### src/rtl/bcd_display_scanner.sv
// Time-multiplexed BCD seven-segment scanner with a frame-aligned double buffer.
// Optional feature: define BCD_SCANNER_LEADING_ZERO_BLANK_EN to blank leading zeros.
module bcd_display_scanner #(
  parameter int DIGITS      = 4,
  parameter int SLOT_CYCLES = 1000,
  parameter bit ACTIVE_LOW  = 1'b0
) (
  input  logic                  clock,
  input  logic                  reset,
  input  logic                  load,
  input  logic [4*DIGITS-1:0]   value,
  input  logic [DIGITS-1:0]     dp_mask,
  input  logic                  blank,
  output logic [6:0]            segments,
  output logic                  dp,
  output logic [DIGITS-1:0]     digit_enable,
  output logic                  pending,
  output logic                  frame_done
);

  localparam int SLOT_W = $clog2(SLOT_CYCLES);
  localparam int IDX_W  = (DIGITS > 1) ? $clog2(DIGITS) : 1;
  localparam logic [SLOT_W-1:0] SLOT_LAST = SLOT_W'(SLOT_CYCLES - 1);
  localparam logic [IDX_W-1:0]  IDX_LAST  = IDX_W'(DIGITS - 1);

  function automatic logic [6:0] seg7(input logic [3:0] d);
    logic [6:0] s;
    case (d)
      4'd0:    s = 7'b1111110;
      4'd1:    s = 7'b0110000;
      4'd2:    s = 7'b1101101;
      4'd3:    s = 7'b1111001;
      4'd4:    s = 7'b0110011;
      4'd5:    s = 7'b1011011;
      4'd6:    s = 7'b1011111;
      4'd7:    s = 7'b1110000;
      4'd8:    s = 7'b1111111;
      4'd9:    s = 7'b1111011;
      default: s = 7'b0000000;
    endcase
    return s;
  endfunction

  logic [SLOT_W-1:0]   slot_q, slot_d;
  logic [IDX_W-1:0]    idx_q, idx_d;
  logic [4*DIGITS-1:0] shadow_val_q, shadow_val_d, disp_val_q, disp_val_d;
  logic [DIGITS-1:0]   shadow_dp_q, shadow_dp_d, disp_dp_q, disp_dp_d;
  logic                pending_q, pending_d, frame_done_q, frame_done_d;
  logic [6:0]          seg_q, seg_d;
  logic                dp_q, dp_d;
  logic [DIGITS-1:0]   en_q, en_d;
  logic [DIGITS-1:0]   lz;
  logic                slot_end, frame_end;
  logic [3:0]          cur_digit;
  logic                cur_dp, cur_lz;
  logic [DIGITS-1:0]   cur_en;
  logic [6:0]          cur_seg;

  always_comb begin
    slot_end     = (slot_q == SLOT_LAST);
    frame_end    = slot_end && (idx_q == IDX_LAST);
    slot_d       = slot_end ? '0 : slot_q + 1'b1;
    idx_d        = idx_q;
    shadow_val_d = shadow_val_q;
    shadow_dp_d  = shadow_dp_q;
    disp_val_d   = disp_val_q;
    disp_dp_d    = disp_dp_q;
    pending_d    = pending_q;
    if (slot_end) begin
      idx_d = (idx_q == IDX_LAST) ? '0 : idx_q + 1'b1;
    end
    // Display swap uses the pre-edge shadow, so a load on the boundary waits a frame.
    if (frame_end && pending_q) begin
      disp_val_d = shadow_val_q;
      disp_dp_d  = shadow_dp_q;
      pending_d  = 1'b0;
    end
    if (load) begin
      shadow_val_d = value;
      shadow_dp_d  = dp_mask;
      pending_d    = 1'b1;
    end
    frame_done_d = (slot_d == SLOT_LAST) && (idx_d == IDX_LAST);
  end

`ifdef BCD_SCANNER_LEADING_ZERO_BLANK_EN
  logic zero_run;
  always_comb begin
    lz       = '0;
    zero_run = 1'b1;
    for (int i = DIGITS - 1; i > 0; i--) begin
      zero_run = zero_run && (disp_val_d[4*i +: 4] == 4'd0) && !disp_dp_d[i];
      lz[i]    = zero_run;
    end
  end
`else
  assign lz = '0;
`endif

  // Outputs are decoded from the post-edge position and buffer so enable and pattern never skew.
  always_comb begin
    cur_digit = 4'd0;
    cur_dp    = 1'b0;
    cur_lz    = 1'b0;
    cur_en    = '0;
    for (int i = 0; i < DIGITS; i++) begin
      cur_en[i] = (idx_d == IDX_W'(i));
      if (idx_d == IDX_W'(i)) begin
        cur_digit = disp_val_d[4*i +: 4];
        cur_dp    = disp_dp_d[i];
        cur_lz    = lz[i];
      end
    end
    cur_seg = cur_lz ? 7'b0000000 : seg7(cur_digit);
    if (blank) begin
      cur_seg = 7'b0000000;
      cur_dp  = 1'b0;
      cur_en  = '0;
    end
    seg_d = cur_seg ^ {7{ACTIVE_LOW}};
    dp_d  = cur_dp ^ ACTIVE_LOW;
    en_d  = cur_en ^ {DIGITS{ACTIVE_LOW}};
  end

  always_ff @(posedge clock or posedge reset) begin
    if (reset) begin
      slot_q       <= '0;
      idx_q        <= '0;
      shadow_val_q <= '0;
      shadow_dp_q  <= '0;
      disp_val_q   <= '0;
      disp_dp_q    <= '0;
      pending_q    <= 1'b0;
      frame_done_q <= 1'b0;
      seg_q        <= {7{ACTIVE_LOW}};
      dp_q         <= ACTIVE_LOW;
      en_q         <= {DIGITS{ACTIVE_LOW}};
    end else begin
      slot_q       <= slot_d;
      idx_q        <= idx_d;
      shadow_val_q <= shadow_val_d;
      shadow_dp_q  <= shadow_dp_d;
      disp_val_q   <= disp_val_d;
      disp_dp_q    <= disp_dp_d;
      pending_q    <= pending_d;
      frame_done_q <= frame_done_d;
      seg_q        <= seg_d;
      dp_q         <= dp_d;
      en_q         <= en_d;
    end
  end

  assign segments     = seg_q;
  assign dp           = dp_q;
  assign digit_enable = en_q;
  assign pending      = pending_q;
  assign frame_done   = frame_done_q;

endmodule

### config.mk
export PLATFORM = asap7
export DESIGN_NAME = bcd_display_scanner
export DESIGN_NICKNAME = d
export VERILOG_FILES = /design/src/rtl/bcd_display_scanner.sv
export SDC_FILE = /design/constraint.sdc
export NUM_CORES = 1
export LEC_CHECK = 0
export BUFFER_PORTS_ARGS = -buffer_cell BUFx4_ASAP7_75t_R
export CORE_MARGIN = 0.75
export CORE_UTILIZATION = 53
export CORNER = WC
export DETAILED_ROUTE_END_ITERATION = 6
export PLACE_DENSITY = 0.77
export SLEW_MARGIN = 5
export SYNTH_ARGS = -nofsm -noshare
export SYNTH_HDL_FRONTEND = slang
export SYNTH_SLANG_ARGS = --single-unit
### constraint.sdc
# times in ps, capacitances in fF
create_clock -name clock -period 630 [get_ports clock]
set_clock_uncertainty 15 [all_clocks]
set_input_delay 126 -clock clock [delete_from_list [all_inputs] [get_ports clock]]
set_output_delay 126 -clock clock [all_outputs]
set_load 5 [all_outputs]
==> results.json, run 1 <==
{
  "status": "finished, final reports clean",
  "m4_length_um": 58,
  "synth_top_area_share_pct": 52.6,
  "routedWlPerCell_um": 1.60,
  "fp.dieW_um": 11.0,
  "grt_pass1_vias": 2915,
  "die_y_um": 11.0,
  "place_inst": 474,
  "cts_buffer_depth": 2,
  "syn_inst": 302,
  "grt_util_all_layers_pct": 8.50,
  "cts_tree": "done",
  "die-area_sq_um": 120,
  "synthesis.area_sq_um": 47.6,
  "worst_pin_slew_ps": 265,
  "rr_worst_depth": 8,
  "yosysUniqueCellTypes": 34,
  "initial_utilization_pct": 54.8,
  "num_rows": 34,
  "cts-buffers-inserted": 9,
  "min_from": "blank",
  "regToRegSetupSlack_ps": 19,
  "max_freq_ghz": 1.64,
  "setup_viol": 0,
  "crit_path_end_kind": "register",
  "path_clk_slew_ps": 50,
  "gp_congestion": 0.579,
  "hold_class": "in2reg",
  "grt_max_degree": 60,
  "portBuffers": 37,
  "area_growth_pct": 23.5,
  "holdPathStages": 2,
  "htree_levels": 3,
  "yosysTopAreaCell": "DFFASRHQNx1",
  "cp_max_fo": 10,
  "synth_area_leaders": "DFFASRHQNx1, NAND2x1, OA21x2",
  "syn_avg_cell_area_sq_um": 0.157,
  "r2r-end": "segments[0]$_DFF_PP0_",
  "clk_latency_ps": 96,
  "vias_per_cell": 6.42,
  "fin_area_sq_um": 58.7,
  "synth_seq_cells": 66,
  "clkSinkCount": 66,
  "synth_comb_area_leader": "compound AO/OA/AOI/OAI gates",
  "overflow": 0,
  "drive_above_1_share_pct": 31.5,
  "rsz0062_at_grt": "no",
  "fin_crit_sh_pct": 96.9,
  "placed_area_sq_um": 56.3,
  "synth_compound_area_share_pct": 20.1,
  "drt-pass1-iter-count": 2,
  "synthAdderAreaFrac_pct": 0,
  "drt-m2-wl_um": 299,
  "grt_pass1_wl_um": 1340,
  "core_area_sq_um": 86.8,
  "root_buffer": "BUFx2",
  "antennaDiodeCount": 0,
  "period_needed_ps": 611,
  "max-slew-margin-rel_pct": 17.2,
  "ctsHoldBuffers": 0,
  "leakage_nw": 636,
  "powerDensity_mw_per_mm2": 2640,
  "num_vias": 3166,
  "worstPathRequired_ps": 705,
  "drt_iter0_drc": 42,
  "ant_nets": 0,
  "whs_endpoint": "segments[4]$_DFF_PP0_",
  "yosys.area_share.simple_pct": 19.9,
  "yosysSeqAreaShare_pct": 52.6,
  "layout.nets": 444,
  "cap_violations": 0,
  "fin_cells": 493,
  "place_hpwl_um": 592,
  "hold_viol_final": 0,
  "yosysWarnings": 1,
  "crit_type": "reg2reg",
  "drt-total-wl_um": 787,
  "io_pins": 38,
  "finalMaxSlewViolations": 0,
  "ir_drop_v": 0.000944,
  "m3_length_um": 400,
  "r2r-start": "slot_q[5]$_DFF_PP0_",
  "route.detailed.drc": 0,
  "final_cell_mix": "DFFASRHQNx1, TIEHIx1, BUFx4",
  "start_kind": "register",
  "yosys.area_share.xor_xnor_pct": 1.69,
  "arrival_ps": 686
}
critical path: stages (launching register included):
cell and delay (ps):
DFFASRHQNx1 123, OR3x1 54, OR4x1 82, OR4x1 84
OAI21x1 43, AOI211x1 40, BUFx2 57, OR3x1 49
OA211x2 56
logic make-up (layout without fill, tap and decap cells):
| logic type | count (synthesis) | in the layout |
|---|---|---|
| simple gates | 101 | 101 |
| flops | 66 | 66 |
| xor+xnor | 5 | 5 |
| buf+inv | 48 | 106 |
| other cells | 1 | 66 |
| compound gates | 81 | 81 |
cell type report:
class | instances | area, sq um
fill | 489 | 28.0
sequential | 66 | 25.0
multi-input combinational | 187 | 20.3
timing repair buffer | 58 | 5.38
tie | 66 | 2.89
tap | 68 | 1.98
clock buffer | 14 | 1.52
inverter | 32 | 1.46
clock inverter | 2 | 0.175
state kept, by name, indices dropped and copies added (netlist names), 2 cells and up:
register,count
shadow_val_q,16
disp_val_q,16
slot_q,10
disp_dp_q,4
digit_enable,4
shadow_dp_q,4
idx_q,2
segments,7
layer usage:
layer	track usage, %	vias to the layer above	share of wire [%]
M7	0	-	0
M6	0	0	0
M5	3.54	0	3.7
M4	2.28	30	7.4
M3	16.6	159	51
M2	19.4	1779	38
M1	-	1198	-
what timing repair did:
item                                    CTS  global route
pin swaps                                 0             1
setup buffers                             0             3
resized for setup                         2             4
endpoints found under the setup margin    7             6
stage by stage:
| step | TNS [ps] | hold WS, ps | total power [mW] | setup WS (ps) | utilization [%] |
|---|---|---|---|---|---|
| 2_1_floorplan | 0 | 61.7 | 0.0849 | 11.8 | - |
| 3_3_place_gp | 0 | 66.9 | 0.0895 | 8.94 | 64.9 |
| 3_5_place_dp | -14.0 | 65.7 | 0.0898 | -7.45 | 64.9 |
| 4_1_cts | 0 | 35.1 | 0.155 | 8.90 | 67.2 |
| 5_1_grt | 0 | 27.7 | 0.160 | 0.754 | 67.7 |
| 6_report | 0 | 37.3 | 0.155 | 19.4 | 67.7 |
synthesized netlist by cell type:
library cell and instances:
BUFx6f 1, AND3x1 26, AND2x2 8, AO32x1 3
OR2x4 1, BUFx2 14, AOI21x1 20, OR4x1 6
INVx2 1, OR2x2 5, NOR2x1 5, BUFx3 1
NAND3x1 2, OR3x1 6, NAND2x1 33, AND5x1 2
NOR3x2 1, OA211x2 3, OAI21x1 8, AO221x1 1
AO21x1 11, DFFASRHQNx1 66, XOR2x2 2, OA21x2 25
AO31x2 2, TIEHIx1 1, AND4x1 5, OA22x2 1
OR5x1 1, XNOR2x2 3, AOI221x1 2, OA31x2 1
INVx1 31, AOI211x1 4
report_power, final:
group	total (mW)	internal (mW)	switching [mW]	leakage [nW]
registers	0.0713	0.0691	0.00202	146
logic	0.0163	0.00719	0.00869	462
clock network	0.0675	0.0334	0.0340	28.3
how the worst max path moves through the flow:
stage / cells past startpoint / endpoint / start
after floorplan: 11 / segments[0]$_DFF_PP0_ / slot_q[0]$_DFF_PP0_
after global placement: 9 / segments[1]$_DFF_PP0_ / slot_q[1]$_DFF_PP0_
after detailed placement: 9 / segments[0]$_DFF_PP0_ / slot_q[1]$_DFF_PP0_
after CTS: 10 / segments[2]$_DFF_PP0_ / slot_q[1]$_DFF_PP0_
after global routing: 9 / segments[5]$_DFF_PP0_ / slot_q[2]$_DFF_PP0_
final: 8 / segments[0]$_DFF_PP0_ / slot_q[5]$_DFF_PP0_
No activity file was read; power rests on OpenSTA's default activity.
==> run 2, diff against run 1 <==
ABC_AREA = 1   (was default)
CORE_UTILIZATION = 54   (was 53)
HOLD_SLACK_MARGIN = 3.0   (was default)
PLACE_DENSITY = 0.78   (was 0.77)
==> run 2 against run 1 <==
Effect of this change:
- hold slack improved by 5.0 ps
- global-route usage rose by 0.41 points
- combinational power rose by 4%
- largest cell class is now multi-input combinational cells
- cell count increased by 24%
- critical path type unchanged
- clock power decreased by 23%
- utilization down 2.0 points
- via count grew 11%
- synthesized area up 17%
==> results.json, run 2 <==
{
  "drt-total-wl_um": 908,
  "initial_utilization_pct": 55.0,
  "async_reset_ff_share_pct": 100,
  "worst_pin_slew_ps": 241,
  "holdPathStages": 2,
  "layout.nets": 557,
  "min_from": "blank",
  "antennaDiodeCount": 0,
  "core_area_sq_um": 101,
  "utilization_pct": 65.7,
  "powerDensity_mw_per_mm2": 2080,
  "register_area_sq_um": 25.0,
  "rr_worst_depth": 11,
  "grt_util_all_layers_pct": 8.91,
  "synth_top_area_share_pct": 44.8,
  "routedWlPerCell_um": 1.49,
  "yosysWarnings": 1,
  "area_growth_pct": 19.4,
  "cap_violations": 0,
  "layout_commonest_cell": "NOR2x1",
  "crit_type": "reg2reg",
  "yosysTopAreaCell": "DFFASRHQNx1",
  "start_kind": "register",
  "num_rows": 37,
  "fin_area_sq_um": 66.6,
  "ir_drop_v": 0.00112,
  "leakage_nw": 697,
  "grt_max_degree": 51,
  "synthesis.area_sq_um": 55.8,
  "finalMaxSlewViolations": 0,
  "synth_seq_cells": 66,
  "htree_levels": 3,
  "overflow": 0,
  "route.detailed.drc": 0,
  "regToRegSetupSlack_ps": 19,
  "portBuffers": 37,
  "fp.dieW_um": 11.7,
  "clkSinkCount": 66,
  "synth_flop_cell": "DFFASRHQNx1",
  "yosysUniqueCellTypes": 27,
  "ant_nets": 0,
  "arrival_ps": 657,
  "cpPeakStageDelay_ps": 122,
  "status": "finished, final reports clean",
  "max-slew-margin-rel_pct": 24.6,
  "cp_max_fo": 6,
  "path_cells": "NOR3x1, NAND3x2, XNOR2x2, NAND2x1, AOI21x1, NOR2x1, NAND2x2, NOR2x2, OAI21x1, BUFx6f, AOI21x1",
  "final_cell_mix": "NOR2x1, INVx1, DFFASRHQNx1, TIEHIx1, NAND2x1",
  "period_needed_ps": 611,
  "vias_per_cell": 5.76,
  "root_buffer": "BUFx2",
  "crit_path_end_kind": "register",
  "drt_iter0_drc": 72,
  "hold_class": "in2reg",
  "critPathSlowestCell": "DFFASRHQNx1",
  "cts-buffers-inserted": 9,
  "die_y_um": 11.7,
  "whs_endpoint": "dp$_DFF_PP0_",
  "grt_pass1_vias": 3478,
  "grt_pass1_wl_um": 1570,
  "gp_congestion": 0.563,
  "drive_above_1_share_pct": 20.4,
  "cts_buffer_depth": 2,
  "synth.most_common_cell": "NOR2x1",
  "yosysSeqAreaShare_pct": 44.8,
  "r2r-end": "segments[4]$_DFF_PP0_",
  "setup_viol": 0,
  "reg_top3": "disp_val_q (16), shadow_val_q (16), slot_q (10)",
  "fill_cells": 551,
  "multi_input_area_sq_um": 26.5,
  "io_pins": 38,
  "place_hpwl_um": 716,
  "placed_area_sq_um": 64.5,
  "path_clk_slew_ps": 44,
  "max_freq_ghz": 1.64,
  "hold_viol_final": 0,
  "num_vias": 3508,
  "r2r-start": "slot_q[1]$_DFF_PP0_",
  "crit_top_cell": "AOI21x1",
  "clk_latency_ps": 93,
  "cts_tree": "done",
  "drt-pass1-iter-count": 3,
  "syn_inst": 408,
  "syn_avg_cell_area_sq_um": 0.137,
  "fin_crit_sh_pct": 96.9,
  "worstPathRequired_ps": 676,
  "synth_area_leaders": "DFFASRHQNx1, NOR2x1, NAND2x1",
  "synth_commonest_cells": "NOR2x1, INVx1, DFFASRHQNx1",
  "die-area_sq_um": 136
}
-- run 2: critical path, delay by kind of cell, from the launching register on --
family,cells,cell delay (ps)
AO/OA/AOI/OAI,3,73
XOR/XNOR,1,74
flip-flops,1,122
AND/OR/NAND/NOR,6,257
buffers and inverters,1,35
-- run 2: kinds of logic (layout without fill, tap and decap cells) --
group	Yosys count	count (layout)	share of synthesized area, %
buffers and inverters	82	144	7.60
and+or+nand+nor	172	172	30.0
AOI/OAI and AO/OA	80	80	15.4
xor gates and xnor gates	7	7	2.01
other	1	66	0.0784
DFF	66	66	44.8
-- run 2: layer usage --
metal / part of all wire (%) / GRT usage (%) / wire, um / up-vias
M1: - / - / - / 1427
M2: 39 / 20.2 / 353 / 1931
M3: 52 / 18.3 / 471 / 133
M4: 7.6 / 2.84 / 69 / 17
M5: 1.5 / 2.21 / 14 / 0
M6: 0 / 0 / 0 / 0
M7: 0 / 0 / 0 / -
-- run 2: layout make-up --
class,instances,share of cell area (%)
sequential,66,37.5
timing repair buffer,60,8.64
multi-input combinational,259,39.8
tie,66,4.33
tap,74,3.24
inverter,71,4.75
clock buffer,13,1.73
-- run 2: timing repair --
item | in CTS | in global routing
resized for setup | 0 | 1
endpoints found under the setup margin | 1 | 7
hold buffers | 0 | 0
pin swaps | 0 | 1
setup buffers | 1 | 11
-- run 2: how the worst max path moves through the flow --
stage | from | end | slack [ps] | cells past startpoint
floorplan | slot_q[0]$_DFF_PP0_ | segments[0]$_DFF_PP0_ | 26 | 13
global placement | slot_q[0]$_DFF_PP0_ | segments[3]$_DFF_PP0_ | 26 | 13
detailed placement | slot_q[0]$_DFF_PP0_ | segments[3]$_DFF_PP0_ | 9 | 13
CTS | slot_q[1]$_DFF_PP0_ | segments[3]$_DFF_PP0_ | 6 | 10
global route | slot_q[1]$_DFF_PP0_ | segments[4]$_DFF_PP0_ | -1 | 11
finish | slot_q[1]$_DFF_PP0_ | segments[4]$_DFF_PP0_ | 19 | 11
-- run 2: power breakdown --
group          internal [mW]  switching (mW)  leakage, nW
sequential            0.0673         0.00289          140
combinational        0.00669         0.00971          539
clock                 0.0219          0.0298         17.0
-- run 2: metrics by stage --
stage / setup slack, ps / hold WS (ps) / TNS (ps) / power (mW) / std cells
2_1_floorplan: 25.7 / 64.5 / 0 / 0.0840 / 473
3_3_place_gp: 25.7 / 68.8 / 0 / 0.0888 / 584
3_5_place_dp: 8.97 / 68.8 / 0 / 0.0891 / 584
4_1_cts: 5.86 / 39.5 / 0 / 0.140 / 598
5_1_grt: -1.33 / 31.9 / -1.89 / 0.145 / 609
6_report: 19.2 / 42.4 / 0 / 0.139 / 609
==> run 3, diff against run 2 <==
==> constraint.sdc (replaced) <==
# times in ps, capacitances in fF
create_clock -name clock -period 630 [get_ports clock]
set_clock_uncertainty 15 [all_clocks]
set_input_delay 94.5 -clock clock [delete_from_list [all_inputs] [get_ports clock]]
set_output_delay 94.5 -clock clock [all_outputs]
set_load 5 [all_outputs]
==> run 3 against run 2 <==
Effect of this change:
- cell area up 1.1%
- clock power up 33%
- count of clock-buffer cells in the layout up 2
- hold slack worse by 26 ps
- setup slack better by 7.0 ps
- combinational power about the same
- register-to-register slack better by 7 ps
- largest power group unchanged
- power up 12%
- first-iteration DRC count up 2.8%
- utilization up 0.73 points
==> results.json, run 3 (synthesis results as in run 2) <==
{
  "hold_viol_final": 0,
  "p_total_mw": 0.156,
  "layout.nets": 553,
  "routedWlPerCell_um": 1.50,
  "max-slew-margin-rel_pct": 18.2,
  "fp.dieW_um": 11.7,
  "max_freq_ghz": 1.66,
  "arrival_ps": 659,
  "cts_tree": "done",
  "grt_pass1_vias": 3250,
  "cap_violations": 0,
  "area_growth_pct": 20.7,
  "fin_ws_ps": 26.2,
  "root_buffer": "BUFx2",
  "grt_util_all_layers_pct": 8.93,
  "num_rows": 37,
  "antennaDiodeCount": 0,
  "hold_slack_ps": 16.1,
  "io_pins": 38,
  "grt_max_degree": 58,
  "worst_pin_slew_ps": 262,
  "powerDensity_mw_per_mm2": 2320,
  "cp-endpoint": "segments[6]$_DFF_PP0_",
  "regToRegSetupSlack_ps": 26,
  "initial_utilization_pct": 55.0,
  "rr_worst_depth": 14,
  "fin_cells": 607,
  "crit_path_end_kind": "register",
  "drt-pass1-iter-count": 2,
  "r2r-end": "segments[6]$_DFF_PP0_",
  "ir_drop_v": 0.00104,
  "hold_class": "in2reg",
  "cts_buffer_depth": 2,
  "ant_nets": 0,
  "reg_top3": "disp_val_q (16), shadow_val_q (16), slot_q (10)",
  "clk_latency_ps": 95,
  "route.detailed.drc": 0,
  "utilization_pct": 66.4,
  "clkSinkCount": 66,
  "placed_area_sq_um": 64.3,
  "start_kind": "register",
  "path_clk_slew_ps": 49,
  "die_y_um": 11.7,
  "r2r-start": "slot_q[7]$_DFF_PP0_",
  "finalMaxSlewViolations": 0,
  "gp_congestion": 0.592,
  "fin_crit_sh_pct": 95.8,
  "drt_iter0_drc": 74,
  "period_needed_ps": 604,
  "startpoint": "slot_q[7]$_DFF_PP0_",
  "portBuffers": 37,
  "drt-total-wl_um": 911,
  "status": "finished, final reports clean",
  "htree_levels": 3,
  "dp_worst_setup_slack_ps": 12.1,
  "cp_max_fo": 11,
  "drive_above_1_share_pct": 21.2,
  "place_inst": 582,
  "vias_per_cell": 5.76,
  "place_hpwl_um": 692,
  "num_vias": 3498,
  "die-area_sq_um": 136,
  "worstPathRequired_ps": 685,
  "overflow": 0,
  "final_cell_mix": "NOR2x1, INVx1, DFFASRHQNx1, TIEHIx1, NAND2x1",
  "grt_pass1_wl_um": 1540,
  "tns_ps": 0,
  "leakage_nw": 707,
  "fin_area_sq_um": 67.4,
  "cts-buffers-inserted": 9,
  "setup_viol": 0,
  "crit_type": "reg2reg",
  "core_area_sq_um": 101
}
-- run 3: repair_timing --
action,4_1_cts,5_1_grt
hold buffers,0,1
setup buffers,0,9
endpoints found under the hold margin,0,1
gates resized for setup,0,6
endpoints found under the setup margin,0,7
-- run 3: report_power, final --
part / internal (mW) / leakage [nW] / switching (mW)
logic: 0.00672 / 538 / 0.00981
registers: 0.0673 / 140 / 0.00298
clock network: 0.0362 / 28.8 / 0.0323
total: 0.110 / 707 / 0.0451
-- run 3: routing by layer --
layer | track usage, % | vias up | wire length, um
M4 | 2.69 | 21 | 70
M1 | - | 1420 | -
M7 | 0 | - | 0
M3 | 17.5 | 162 | 457
M5 | 2.79 | 0 | 20
M6 | 0 | 0 | 0
M2 | 21.1 | 1895 | 363
-- run 3: layout make-up --
class | count | area (sq um)
Tap cell | 74 | 2.16
Sequential cell | 66 | 25.0
Multi-Input combinational cell | 259 | 26.9
Tie cell | 66 | 2.89
Timing Repair Buffer | 56 | 5.54
Fill cell | 550 | 34.0
Inverter | 71 | 3.16
Clock buffer | 15 | 1.69
-- run 3: worst min path at each step --
stage	from	to	slack, ps	cells after the start
after CTS	blank	dp$_DFF_PP0_	4	2
after global routing	value[4]	shadow_val_q[4]$_DFFE_PP0P_	4	2
after floorplan	disp_dp_q[2]$_DFF_PP0_	disp_dp_q[2]$_DFF_PP0_	65	1
after detailed placement	disp_dp_q[2]$_DFF_PP0_	disp_dp_q[2]$_DFF_PP0_	67	1
after global placement	disp_dp_q[2]$_DFF_PP0_	disp_dp_q[2]$_DFF_PP0_	67	1
final	value[8]	shadow_val_q[8]$_DFFE_PP0P_	16	2
-- run 3: critical path: stages (launching register included) --
cell,delay [ps]
DFFASRHQNx1,112
INVx2,36
NAND2x2,26
NOR2x2,24
NAND2x1,31
NOR2x1,37
NAND3x2,28
BUFx3,59
NOR2x1,29
OAI21x1,24
NAND2x1,19
NOR2x1,40
AOI21x1,39
AND2x2,41
NOR2x1,16
